## src/rtl/mac_fp_dot5_seq.sv

```systemverilog
// mac_fp_dot5_seq: sequencer closing the accumulation loop around a
// combinational 5-way-select FP MAC to produce a TERMS-long dot product.
module mac_fp_dot5_seq #(
  parameter int inst_sig_width = 23,
  parameter int inst_exp_width = 8,
  parameter int TERMS          = 5
) (
  input  logic                                                clk,
  input  logic                                                rst,
  input  logic                                                start,
  input  logic                                                abort,
  input  logic [(inst_sig_width+inst_exp_width+1)*TERMS-1:0]  b_vec,
  input  logic [inst_sig_width+inst_exp_width:0]              c_init,
  input  logic [2:0]                                          rnd,
  output logic                                                busy,
  output logic                                                done,
  output logic [inst_sig_width+inst_exp_width:0]              result,
  output logic [7:0]                                          status_or,
  output logic [2:0]                                          mac_select,
  output logic [inst_sig_width+inst_exp_width:0]              mac_b,
  output logic [inst_sig_width+inst_exp_width:0]              mac_c,
  output logic [2:0]                                          mac_rnd,
  input  logic [inst_sig_width+inst_exp_width:0]              mac_z,
  input  logic [7:0]                                          mac_status
);

  localparam int W = inst_sig_width + inst_exp_width + 1;
  localparam logic [2:0] LAST = 3'(TERMS - 1);

  typedef enum logic [1:0] {
    IDLE,
    RUN,
    DONE
  } state_t;

  state_t             state;
  state_t             state_nx;
  logic [2:0]         idx;
  logic [W-1:0]       acc;
  logic [W*TERMS-1:0] b_lat;
  logic [2:0]         rnd_lat;
  logic [7:1]         stat;
  logic [7:0]         stat_nx;
  logic [W-1:0]       b_sel;
  logic               accept;
  logic               last;

  assign accept  = start && (state == IDLE || state == DONE);
  assign last    = (idx == LAST);
  assign stat_nx = {stat | mac_status[7:1], mac_status[0]};

  // State register
  always_ff @(posedge clk or posedge rst) begin
    if (rst) state <= IDLE;
    else     state <= state_nx;
  end

  // Next-state logic; abort only matters while running
  always_comb begin
    state_nx = state;
    unique case (state)
      IDLE:    if (start) state_nx = RUN;
      RUN: begin
        if (abort)     state_nx = IDLE;
        else if (last) state_nx = DONE;
      end
      DONE:    state_nx = start ? RUN : IDLE;
      default: state_nx = IDLE;
    endcase
  end

  // Pick the latched b operand for the current term
  always_comb begin
    b_sel = '0;
    for (int i = 0; i < TERMS; i++) begin
      if (idx == 3'(i)) b_sel = b_lat[W*i +: W];
    end
  end

  // Requester handshake and MAC drive; MAC inputs are parked at zero
  // outside RUN so the datapath is quiet between operations
  always_comb begin
    busy       = (state == RUN);
    done       = (state == DONE);
    mac_select = 3'd0;
    mac_b      = '0;
    mac_c      = '0;
    mac_rnd    = rnd_lat;
    if (state == RUN) begin
      mac_select = idx;
      mac_b      = b_sel;
      mac_c      = acc;
    end
  end

  // Operand latch, accumulation loop and result capture
  always_ff @(posedge clk or posedge rst) begin
    if (rst) begin
      idx       <= 3'd0;
      acc       <= '0;
      b_lat     <= '0;
      rnd_lat   <= 3'd0;
      stat      <= '0;
      result    <= '0;
      status_or <= 8'd0;
    end else if (accept) begin
      idx     <= 3'd0;
      acc     <= c_init;
      b_lat   <= b_vec;
      rnd_lat <= rnd;
      stat    <= '0;
    end else if (state == RUN) begin
      if (abort) begin
        idx <= 3'd0;
      end else begin
        acc  <= mac_z;
        stat <= stat_nx[7:1];
        idx  <= last ? 3'd0 : idx + 3'd1;
        if (last) begin
          result    <= mac_z;
          status_or <= stat_nx;
        end
      end
    end
  end

endmodule

```

## config.mk

```make
export PLATFORM = ihp-sg13g2
export DESIGN_NAME = mac_fp_dot5_seq
export DESIGN_NICKNAME = d
export VERILOG_FILES = /design/src/rtl/mac_fp_dot5_seq.sv
export SDC_FILE = /design/constraint.sdc
export NUM_CORES = 1
export LEC_CHECK = 0
export BUFFER_PORTS_ARGS = -buffer_cell sg13g2_buf_4
export CORE_MARGIN = 25
export CORE_UTILIZATION = 46
export CTS_CLUSTER_SIZE = 4
export DETAILED_ROUTE_END_ITERATION = 6
export PLACE_DENSITY = 0.78
export SLEW_MARGIN = 20
export SYNTH_ARGS = -nofsm -noshare
export SYNTH_HDL_FRONTEND = slang
export SYNTH_SLANG_ARGS = --single-unit
```

## constraint.sdc

```tcl
create_clock -name clk -period 8.9 [get_ports clk]
set_input_delay 0.89 -clock clk [delete_from_list [all_inputs] [get_ports clk]]
set_output_delay 0.89 -clock clk [all_outputs]
set_load 0.05 [all_outputs]
```

==> results of run 1 <==
power groups by stage:
stage	registers [uW]	logic (uW)	clock network [uW]
6_report	1860	695	1770
5_1_grt	1870	741	1830
4_1_cts	1860	697	1780
3_5_place_dp	1860	690	0
3_3_place_gp	1860	680	0
2_1_floorplan	1890	415	0
worst max-delay path, stage by stage (launching register included):
cell	delay (ns)
dfrbpq_1	0.19
buf_1	0.16
buf_1	0.25
inv_2	0.10
nor2_1	0.13
nand3b_1	0.42
buf_1	0.24
o21ai_1	0.13
buf_4	0.16
cell usage in the layout, fill, tap and decap left out, types with 37 or more instances in the layout:
master / n
a21oi_1: 79
a22oi_1: 40
and2_1: 68
buf_1: 125
buf_16: 80
buf_4: 350
dfrbpq_1: 247
inv_1: 37
mux2_1: 228
nor2_1: 45
o21ai_1: 60
per-layer routing:
layer	part of all wire (%)	vias to the layer above	routed length [um]	global-route usage, %
Metal1	-	4420	-	-
Metal2	47	4076	24900	22.4
Metal3	51	120	27400	18.7
Metal4	2.0	0	1060	0.334
Metal5	0	-	0	0
flip-flops by register name (all words and copies together), names as in the netlist:
| name | cells |
|---|---|
| acc | 32 |
| stat | 7 |
| result | 32 |
| mac_rnd | 3 |
| status_or | 8 |
| b_lat | 160 |
| state | 2 |
| idx | 3 |
how the worst max path moves through the flow:
stage / to / from / cells after the start
3_5_place_dp: b_lat[38] / start / 11
3_3_place_gp: b_lat[42] / start / 11
5_1_grt: mac_b[6] / idx[0] / 8
2_1_floorplan: acc[0] / rst / 1
6_report: mac_b[6] / idx[0] / 8
4_1_cts: mac_b[6] / idx[0] / 8
cell families (layout without fill, tap and decap cells):
logic type	Yosys count	after routing
multiplexers	228	228
AO/OA/AOI/OAI	181	181
buffers and inverters	110	595
flip-flops	247	247
AND/OR/NAND/NOR	165	165
through the flow:
stage          instance area (um^2)  setup WS [ns]  power [uW]  instances  util [%]
2_1_floorplan                 20500           3.63        2300        931         -
3_3_place_gp                  25600           6.22        2540       1334      58.5
3_5_place_dp                  25600           6.13        2550       1334      58.5
4_1_cts                       29200           5.72        4330       1416      66.9
5_1_grt                       29200           5.53        4440       1416      66.9
6_report                      29200           5.83        4320       1416      66.9
area by class of cell:
type	instances	area, um^2	area share [%]
sequential	247	12100	41.4
multi-input combinational	574	7250	24.8
timing repair buffer	475	5990	20.5
clock inverter	1	5.44	0.0186
clock buffer	81	3650	12.5
inverter	38	221	0.758
==> flow_metrics.py, run 1 <==
metrics = {
    "run_status": {
        "outcome": "finished, violations left",
        "violations": "fanout limit",
    },
    "synthesis": {
        "ys_types": 29,
        "ys_warn_count": 1,
        "synth_most_common_cell": "dfrbpq_1",
        "ys_top_cells_by_count": "247 x dfrbpq_1, 228 x mux2_1, 79 x a21oi_1",
        "synth_nets": 1170,
        "synth-simple-area-share_pct": 6.81,
        "synth_top_area_share_pct": 59.2,
        "syn_inst": 931,
        "avgSynthCellArea_um2": 22.0,
        "synth_area_leaders": "dfrbpq_1 59%, mux2_1 20%, a21oi_1 3.5%",
        "syn_area_um2": 20500,
        "synth.area.mux_share_pct": 20.2,
        "synth-compound-area-share_pct": 8.42,
        "synth_comb_area_leader": "multiplexers",
        "yosysSeqAreaShare_pct": 59.2,
        "synth_top_area_cell": "dfrbpq_1",
        "synthXorXnorAreaFrac_pct": 0,
        "ys.flop_type": "dfrbpq_1",
        "synth-seq-cells": 247,
    },
    "die": {
        "coreArea_um2": 43700,
        "rows": 55,
        "nWellTaps": 0,
        "die_x_um": 261,
        "io_pins": 351,
        "die_height_um": 261,
        "dieArea_um2": 68100,
        "start_util_pct": 46.8,
    },
    "grt": {
        "grt_pass1_vias": 9646,
        "grt_antenna_before_repair": 0,
        "overflow": 0,
        "grt_pass1_wl_um": 78100,
        "grt_usage_pct": 10.3,
        "grt_max_degree": 17,
    },
    "clocking": {
        "numCtsBuffers": 79,
        "clock_sinks": 247,
        "postCtsResizedCells": 0,
        "insertion_delay_ns": 0.39,
        "clockBufferDepth": 3,
        "cts_root_buffer": "buf_8",
        "htreeDepth": 4,
        "tritoncts": "built",
        "postCtsSetupBuffers": 0,
        "cts_hold_buffers": 0,
        "path_clk_slew_ns": 0.02,
    },
    "timing": {
        "worstMarginPinSlew_ns": 0.534,
        "hold_violations": 0,
        "finalCritPeriodShare_pct": 34.5,
        "clock.fmax_mhz": 326,
        "finClkSkew_ns": 0.00546,
        "max_slew_margin_pct": 78.7,
        "drv_fanout": 1,
        "fin_setup_tns_ns": 0,
        "hold_slack_ns": 0.280,
        "rsz0062_at_grt": "no",
        "drv_slew": 0,
        "setup_violations": 0,
        "period_needed_ns": 3.07,
    },
    "route": {
        "ant_nets": 0,
        "first_pass_iters": 4,
        "vias": 8616,
        "wl_per_cell_um": 37.7,
        "wirelength_um": 53400,
        "drt_iter0_markers": 422,
        "routed_via_density": 6.08,
        "drc": 0,
    },
    "hold_path": {
        "hold_class": "flop to flop",
        "min_from": "stat[1]",
        "whs_path_depth": 2,
        "holdPathEnd": "stat[1]",
    },
    "pwr": {
        "power_frac_comb_pct": 16.1,
        "power.density_nw_per_um2": 148,
        "pwr-share-seq_pct": 42.9,
        "p_clk_share_pct": 41.0,
        "p_leak_uw": 1.21,
        "p_switching_uw": 912,
        "switching_share_pct": 21.1,
        "internal_power_uw": 3410,
        "ir_drop_mv": 1.65,
    },
    "critical_path": {
        "crit_path_max_fanout": 8,
        "cp_data_arrival_time_ns": 2.18,
        "crit_path_end_kind": "output port",
        "worstSetupPathType": "flop to output port",
        "ff2ff_path_depth": 9,
        "reg2reg_slack_ns": 6.67,
        "reg2reg_to": "result[18]",
        "worst_setup_path_start_kind": "flop",
        "r2r-start": "state[0]",
        "crit_required_ns": 8.01,
    },
    "cells_and_area": {
        "final.fill_count": 1944,
        "nets": 1654,
        "synthToLayoutAreaGrowth_pct": 42.8,
        "post_route_cells_drive_above_1_share_pct": 30.9,
        "antenna_cells": 0,
    },
    "run": {
        "max_cap_violations": 0,
    },
    "placed_design": {
        "io_buffers": 350,
        "hpwlAfterDp_um": 42800,
        "place.gp.congestion": 0.633,
    },
}
(Power assumes the default switching activity.)
==> run 2: changes to the inputs <==
--- a/config.mk
+++ b/config.mk
@@ -10,7 +10,7 @@
 export CORE_UTILIZATION = 46
 export CTS_CLUSTER_SIZE = 4
 export DETAILED_ROUTE_END_ITERATION = 6
-export PLACE_DENSITY = 0.78
+export PLACE_DENSITY = 0.81
 export SLEW_MARGIN = 20
 export SYNTH_ARGS = -nofsm -noshare
 export SYNTH_HDL_FRONTEND = slang
==> constraint.sdc (replaced) <==
create_clock -name clk -period 2.7 [get_ports clk]
set_input_delay 0.27 -clock clk [delete_from_list [all_inputs] [get_ports clk]]
set_output_delay 0.27 -clock clk [all_outputs]
set_load 0.05 [all_outputs]
==> flow_metrics.py, run 2 (same netlist as run 1, synthesis figures left out) <==
metrics = {
    "pwr": {
        "ir_drop_mv": 7.31,
        "p_switching_uw": 3020,
        "p_leak_uw": 1.22,
        "p_clk_share_pct": 40.9,
        "power.density_nw_per_um2": 487,
        "internal_power_uw": 11200,
        "power_frac_comb_pct": 16.2,
        "pwr-share-seq_pct": 42.9,
        "switching_share_pct": 21.2,
    },
    "timing": {
        "clock.fmax_mhz": 442,
        "finalCritPeriodShare_pct": 83.9,
        "rsz0062_at_grt": "no",
        "max_slew_margin_pct": 82.8,
        "period_needed_ns": 2.26,
        "worstMarginPinSlew_ns": 0.432,
        "drv_slew": 0,
        "finClkSkew_ns": 0.00502,
        "setup_violations": 0,
        "fin_setup_tns_ns": 0,
        "drv_fanout": 1,
        "hold_violations": 0,
        "setup_slack_ns": 0.436,
    },
    "cells_and_area": {
        "largest_register_ffs": 160,
        "layout_common_cells": "351 x buf_4, 247 x dfrbpq_1, 228 x mux2_1",
        "synthToLayoutAreaGrowth_pct": 43.2,
        "regMostFlops": "b_lat",
        "top_regs": "b_lat x160, acc x32, result x32",
        "post_route_cells_drive_above_1_share_pct": 31.2,
        "final.fill_count": 1892,
        "nets": 1663,
        "multi_input_area_um2": 7250,
        "regArea_um2": 12100,
        "layout.cells.most_common": "buf_4",
        "antenna_cells": 0,
    },
    "route": {
        "drt_iter0_markers": 372,
        "drc": 0,
        "first_pass_iters": 4,
        "wl_per_cell_um": 37.6,
        "ant_nets": 0,
        "routed_via_density": 6.09,
        "wirelength_um": 53600,
        "vias": 8684,
    },
    "critical_path": {
        "crit_chain": "buf_1, nor2b_2, and2_1, buf_1, buf_1, a22oi_1, o21ai_1, buf_4",
        "cp_top_family": "buffers and inverters",
        "crit_buf_inv": 4,
        "path_depth": 8,
        "cpMaxStageDelayCell": "nor2b_2",
        "crit_path_max_fanout": 8,
        "crit_path_end_kind": "output port",
        "path_common_cell": "buf_1",
        "crit_required_ns": 2.43,
        "worst_setup_path_start_kind": "flop",
        "ff2ff_path_depth": 8,
        "slowest_delay_ns": 0.25,
        "worstSetupPathType": "flop to output port",
        "cp_data_arrival_time_ns": 1.99,
    },
    "clocking": {
        "tritoncts": "built",
        "cts_root_buffer": "buf_8",
        "postCtsSetupBuffers": 0,
        "clockBufferDepth": 3,
        "cts_hold_buffers": 0,
        "clock_sinks": 247,
        "postCtsResizedCells": 0,
        "insertion_delay_ns": 0.38,
        "path_clk_slew_ns": 0.02,
        "htreeDepth": 4,
        "numCtsBuffers": 79,
    },
    "grt": {
        "grt_max_degree": 17,
        "overflow": 0,
        "gr-max-usage-layer": "Metal2",
        "grt_pass1_vias": 9625,
        "grt_antenna_before_repair": 0,
        "use_metal3_pct": 18.0,
        "grtUsagemetal4_pct": 0.132,
        "grt_use_metal2_pct": 23.5,
        "grt_pass1_wl_um": 78000,
        "grt_usage_pct": 10.3,
    },
    "die": {
        "die_height_um": 261,
        "rows": 55,
        "coreArea_um2": 43700,
        "die_x_um": 261,
        "dieArea_um2": 68100,
        "start_util_pct": 46.8,
        "nWellTaps": 0,
        "io_pins": 351,
    },
    "run_status": {
        "outcome": "finished, violations left",
        "violations": "fanout limit",
    },
    "hold_path": {
        "hold_class": "primary input to flop",
        "whs_path_depth": 3,
    },
    "placed_design": {
        "hpwlAfterDp_um": 43000,
        "dpl_worst_slack_ns": 0.821,
        "io_buffers": 350,
        "place.gp.congestion": 0.618,
    },
    "run": {
        "max_cap_violations": 0,
    },
}
[run 2: cell count changes in the layout (fill, tap and decap cells not counted), sizes merged]
cell / change
buf: +9
[run 2: routing by layer]
metal	routed length, um	vias to the layer above
Metal5	0	-
Metal4	746	0
Metal3	26700	121
Metal2	26200	4127
Metal1	-	4436
[run 2: power by group through the flow]
stage / clock, uW / combinational (uW) / sequential (uW)
CTS: 5850 / 2320 / 6120
global route: 6020 / 2460 / 6180
floorplan: 0 / 1370 / 6180
finish: 5820 / 2310 / 6120
global placement: 0 / 2260 / 6120
detailed placement: 0 / 2290 / 6140
[run 2: cell type report]
type	instances	share of cell area, %
Inverter	38	0.762
Clock buffer	81	12.5
Clock inverter	1	0.0186
Multi-Input combinational cell	574	24.8
Sequential cell	247	41.3
Timing Repair Buffer	484	20.7
[run 2: final timing paths]
kind	from	to	slack, ns
worst max-delay path	idx[1]	mac_b[17]	0.44
worst min-delay path	b_vec[56]	b_lat[56]	0.05
worst max register to register	state[0]	acc[20]	1.02
worst min register to register	stat[3]	stat[3]	0.28
max in group asynchronous	rst	b_lat[127]	1.66
min in group asynchronous	rst	mac_rnd[2]	0.33
[run 2: stage by stage]
step                hold WS (ns)  instances  cell area, um^2  total power (uW)  utilization (%)
finish                    0.0510       1425            29300             14300             67.0
global route              0.0151       1425            29300             14700             67.0
CTS                       0.0221       1425            29300             14300             67.0
detailed placement         0.277       1343            25600              8430             58.7
global placement           0.274       1343            25600              8380             58.7
floorplan                  0.262        931            20500              7550                -
[run 2: worst register-to-register path, delay by kind of cell (launching register included)]
kind | cells | stage delay, ns
AND/OR/NAND/NOR | 2 | 0.17
buffers and inverters | 4 | 0.77
flip-flops | 1 | 0.21
AO/OA/AOI/OAI | 2 | 0.40
==> run 3: changes to the inputs <==
--- a/config.mk
+++ b/config.mk
@@ -5,12 +5,13 @@
 export SDC_FILE = /design/constraint.sdc
 export NUM_CORES = 1
 export LEC_CHECK = 0
+export ABC_AREA = 1
 export BUFFER_PORTS_ARGS = -buffer_cell sg13g2_buf_4
 export CORE_MARGIN = 25
 export CORE_UTILIZATION = 46
 export CTS_CLUSTER_SIZE = 4
 export DETAILED_ROUTE_END_ITERATION = 6
-export PLACE_DENSITY = 0.81
+export PLACE_DENSITY = 0.8
 export SLEW_MARGIN = 20
 export SYNTH_ARGS = -nofsm -noshare
 export SYNTH_HDL_FRONTEND = slang
==> constraint.sdc (replaced) <==
create_clock -name clk -period 1.8 [get_ports clk]
set_input_delay 0.18 -clock clk [delete_from_list [all_inputs] [get_ports clk]]
set_output_delay 0.18 -clock clk [all_outputs]
set_load 0.05 [all_outputs]
==> flow_metrics.py, run 3 <==
metrics = {
    "synthesis": {
        "synth_top_area_share_pct": 57.3,
        "ys.flop_type": "dfrbpq_1",
        "yosysSeqAreaShare_pct": 57.3,
        "ys_top_cells_by_count": "247 x dfrbpq_1, 148 x nand2_1, 134 x mux2_1",
        "synth-seq-cells": 247,
        "ys_warn_count": 1,
        "syn_area_um2": 21100,
        "avgSynthCellArea_um2": 18.4,
        "synth_nets": 1389,
        "ys_types": 22,
        "synth_area_leaders": "dfrbpq_1 57%, mux2_1 12%, nand2_1 5.1%",
        "syn_inst": 1150,
        "synth_top_area_cell": "dfrbpq_1",
        "synth_most_common_cell": "dfrbpq_1",
    },
    "die": {
        "rows": 56,
        "io_pins": 351,
        "coreArea_um2": 45200,
        "nWellTaps": 0,
        "die_height_um": 264,
        "die_x_um": 264,
        "dieArea_um2": 69800,
        "start_util_pct": 46.7,
    },
    "clocking": {
        "clockBufferDepth": 3,
        "path_clk_slew_ns": 0.02,
        "cts_root_buffer": "buf_8",
        "tritoncts": "built",
        "insertion_delay_ns": 0.39,
        "clock_sinks": 247,
        "htreeDepth": 4,
        "numCtsBuffers": 79,
    },
    "critical_path": {
        "cp_top_family": "simple AND/OR/NAND/NOR gates",
        "crit_buf_inv": 3,
        "cp_data_arrival_time_ns": 1.64,
        "reg2reg_slack_ns": 0.37,
        "crit_path_max_fanout": 6,
        "slowest_delay_ns": 0.22,
        "cpMaxStageDelayCell": "dfrbpq_2",
        "worstSetupPathType": "flop to output port",
        "crit_path_end_kind": "output port",
        "crit_required_ns": 1.62,
        "crit_chain": "nor2_2, nand2_2, buf_4, buf_1, o21ai_1, nor2_1, nor2_2, buf_4",
        "worst_setup_path_start_kind": "flop",
    },
    "grt": {
        "grt_max_degree": 17,
        "grt_usage_pct": 12.9,
        "grt_pass1_wl_um": 99500,
        "overflow": 0,
        "grt_antenna_before_repair": 0,
        "grt_pass1_vias": 11908,
    },
    "route": {
        "metal2_length_um": 35200,
        "ant_nets": 0,
        "top_layer": "Metal5",
        "wl_per_cell_um": 37.4,
        "vias": 11759,
        "drt_iter0_markers": 939,
        "wl_metal4_um": 5970,
        "wirelength_um": 70600,
        "routed_via_density": 6.24,
        "first_pass_iters": 5,
        "drc": 0,
        "wl_metal3_um": 29200,
    },
    "cells_and_area": {
        "layout.cells.most_common": "buf_4",
        "antenna_cells": 0,
        "nets": 2123,
        "post-route-util_pct": 74.6,
        "largest_register_ffs": 160,
        "post_route_cells_drive_above_1_share_pct": 27.2,
        "synthToLayoutAreaGrowth_pct": 59.7,
        "top_regs": "b_lat x160, acc x32, result x32",
        "layout_common_cells": "352 x buf_4, 244 x dfrbpq_1, 202 x dlygate4sd3_1",
        "fin_area_um2": 33700,
        "regMostFlops": "b_lat",
    },
    "placed_design": {
        "hpwlAfterDp_um": 45100,
        "place.gp.congestion": 0.614,
        "io_buffers": 350,
        "placed_cell_area_um2": 26400,
    },
    "run": {
        "max_cap_violations": 0,
    },
    "timing": {
        "finClkSkew_ns": 0.00891,
        "drv_fanout": 1,
        "fin_setup_tns_ns": -0.0216,
        "finalCritPeriodShare_pct": 101,
        "period_needed_ns": 1.82,
        "rsz0062_at_grt": "yes",
        "drv_slew": 0,
        "hold_violations": 0,
        "clock.fmax_mhz": 549,
        "setup_slack_ns": -0.0216,
        "worstMarginPinSlew_ns": 0.325,
        "setup_violations": 1,
        "max_slew_margin_pct": 87.0,
    },
    "pwr": {
        "ir_drop_mv": 9.37,
        "power_uw": 24700,
        "power.density_nw_per_um2": 732,
        "p_leak_uw": 1.16,
    },
    "hold_path": {
        "hold_class": "primary input to flop",
    },
    "run_status": {
        "violations": "fanout limit, setup timing",
        "outcome": "finished, violations left",
    },
}
-- run 3: changes by cell type after synthesis, moves of 6 or more --
| cell | previous run | this run |
|---|---|---|
| a22oi_1 | 40 | 1 |
| nand2_1 | 30 | 148 |
| mux2_1 | 228 | 134 |
| buf_2 | 38 | 28 |
| a21oi_1 | 79 | 73 |
| nand3_1 | 0 | 64 |
| nor2_1 | 45 | 126 |
| nor3_1 | 8 | 1 |
| inv_1 | 36 | 81 |
| nor2_2 | 1 | 11 |
| nor2b_1 | 5 | 63 |
| and2_1 | 68 | 0 |
| o21ai_1 | 60 | 106 |
| buf_8 | 5 | 18 |
-- run 3: worst paths after layout --
kind | to | cells past startpoint | from
max | mac_b[0] | 8 | idx[1]
min | acc[8] | 3 | c_init[8]
max reg2reg | b_lat[155] | 6 | state[0]
min reg2reg | result[10] | 2 | result[10]
max in group asynchronous | b_lat[23] | 5 | rst
min in group asynchronous | result[22] | 3 | rst
-- run 3: logic make-up (layout without fill, tap and decap cells) --
logic type      after synthesis  in the layout  share of synthesized area, %
compound gates              180            180                          7.74
simple gates                428            428                          16.4
buf+inv                     161            896                          7.09
flops                       247            247                          57.3
mux                         134            134                          11.5
-- run 3: stage by stage --
step / instances / setup slack, ns / hold slack (ns)
final: 1885 / -0.0216 / 0.0283
after global routing: 1885 / -0.0763 / 0.00745
after floorplan: 1150 / 0.325 / 0.269
after detailed placement: 1580 / 0.311 / 0.283
after CTS: 1865 / 0.00271 / 0.00183
after global placement: 1580 / 0.391 / 0.280
-- run 3: power breakdown --
group          internal (uW)  total (uW)  switching (uW)
Clock                   6470        8880            2410
Combinational           2570        6010            3440
Sequential              9220        9820             596
Total                  18300       24700            6440
-- run 3: layout make-up --
class,count,area [um^2]
Clock inverter,1,5.44
Sequential cell,247,12100
Timing Repair Buffer,728,9910
Fill cell,1546,11500
Multi-Input combinational cell,742,7550
Clock buffer,81,3650
Inverter,86,501
-- run 3: layer usage --
metal / up-vias / global-route usage (%)
Metal2: 5668 / 32.3
Metal4: 15 / 1.86
Metal1: 5445 / -
Metal5: - / 0
Metal3: 631 / 19.0
-- run 3: repair_timing --
item | 4_1_cts | 5_1_grt
hold buffers | 201 | 1
pin swaps | 2 | 8
setup buffers | 2 | 20
endpoints found under the hold margin | 201 | 1
resized for setup | 8 | 38
endpoints found under the setup margin | 31 | 32
-- run 3: tightest hold or removal path, cell delays in order --
cell and delay [ns]:
buf_4 0.06, o21ai_1 0.09, a21oi_1 0.05
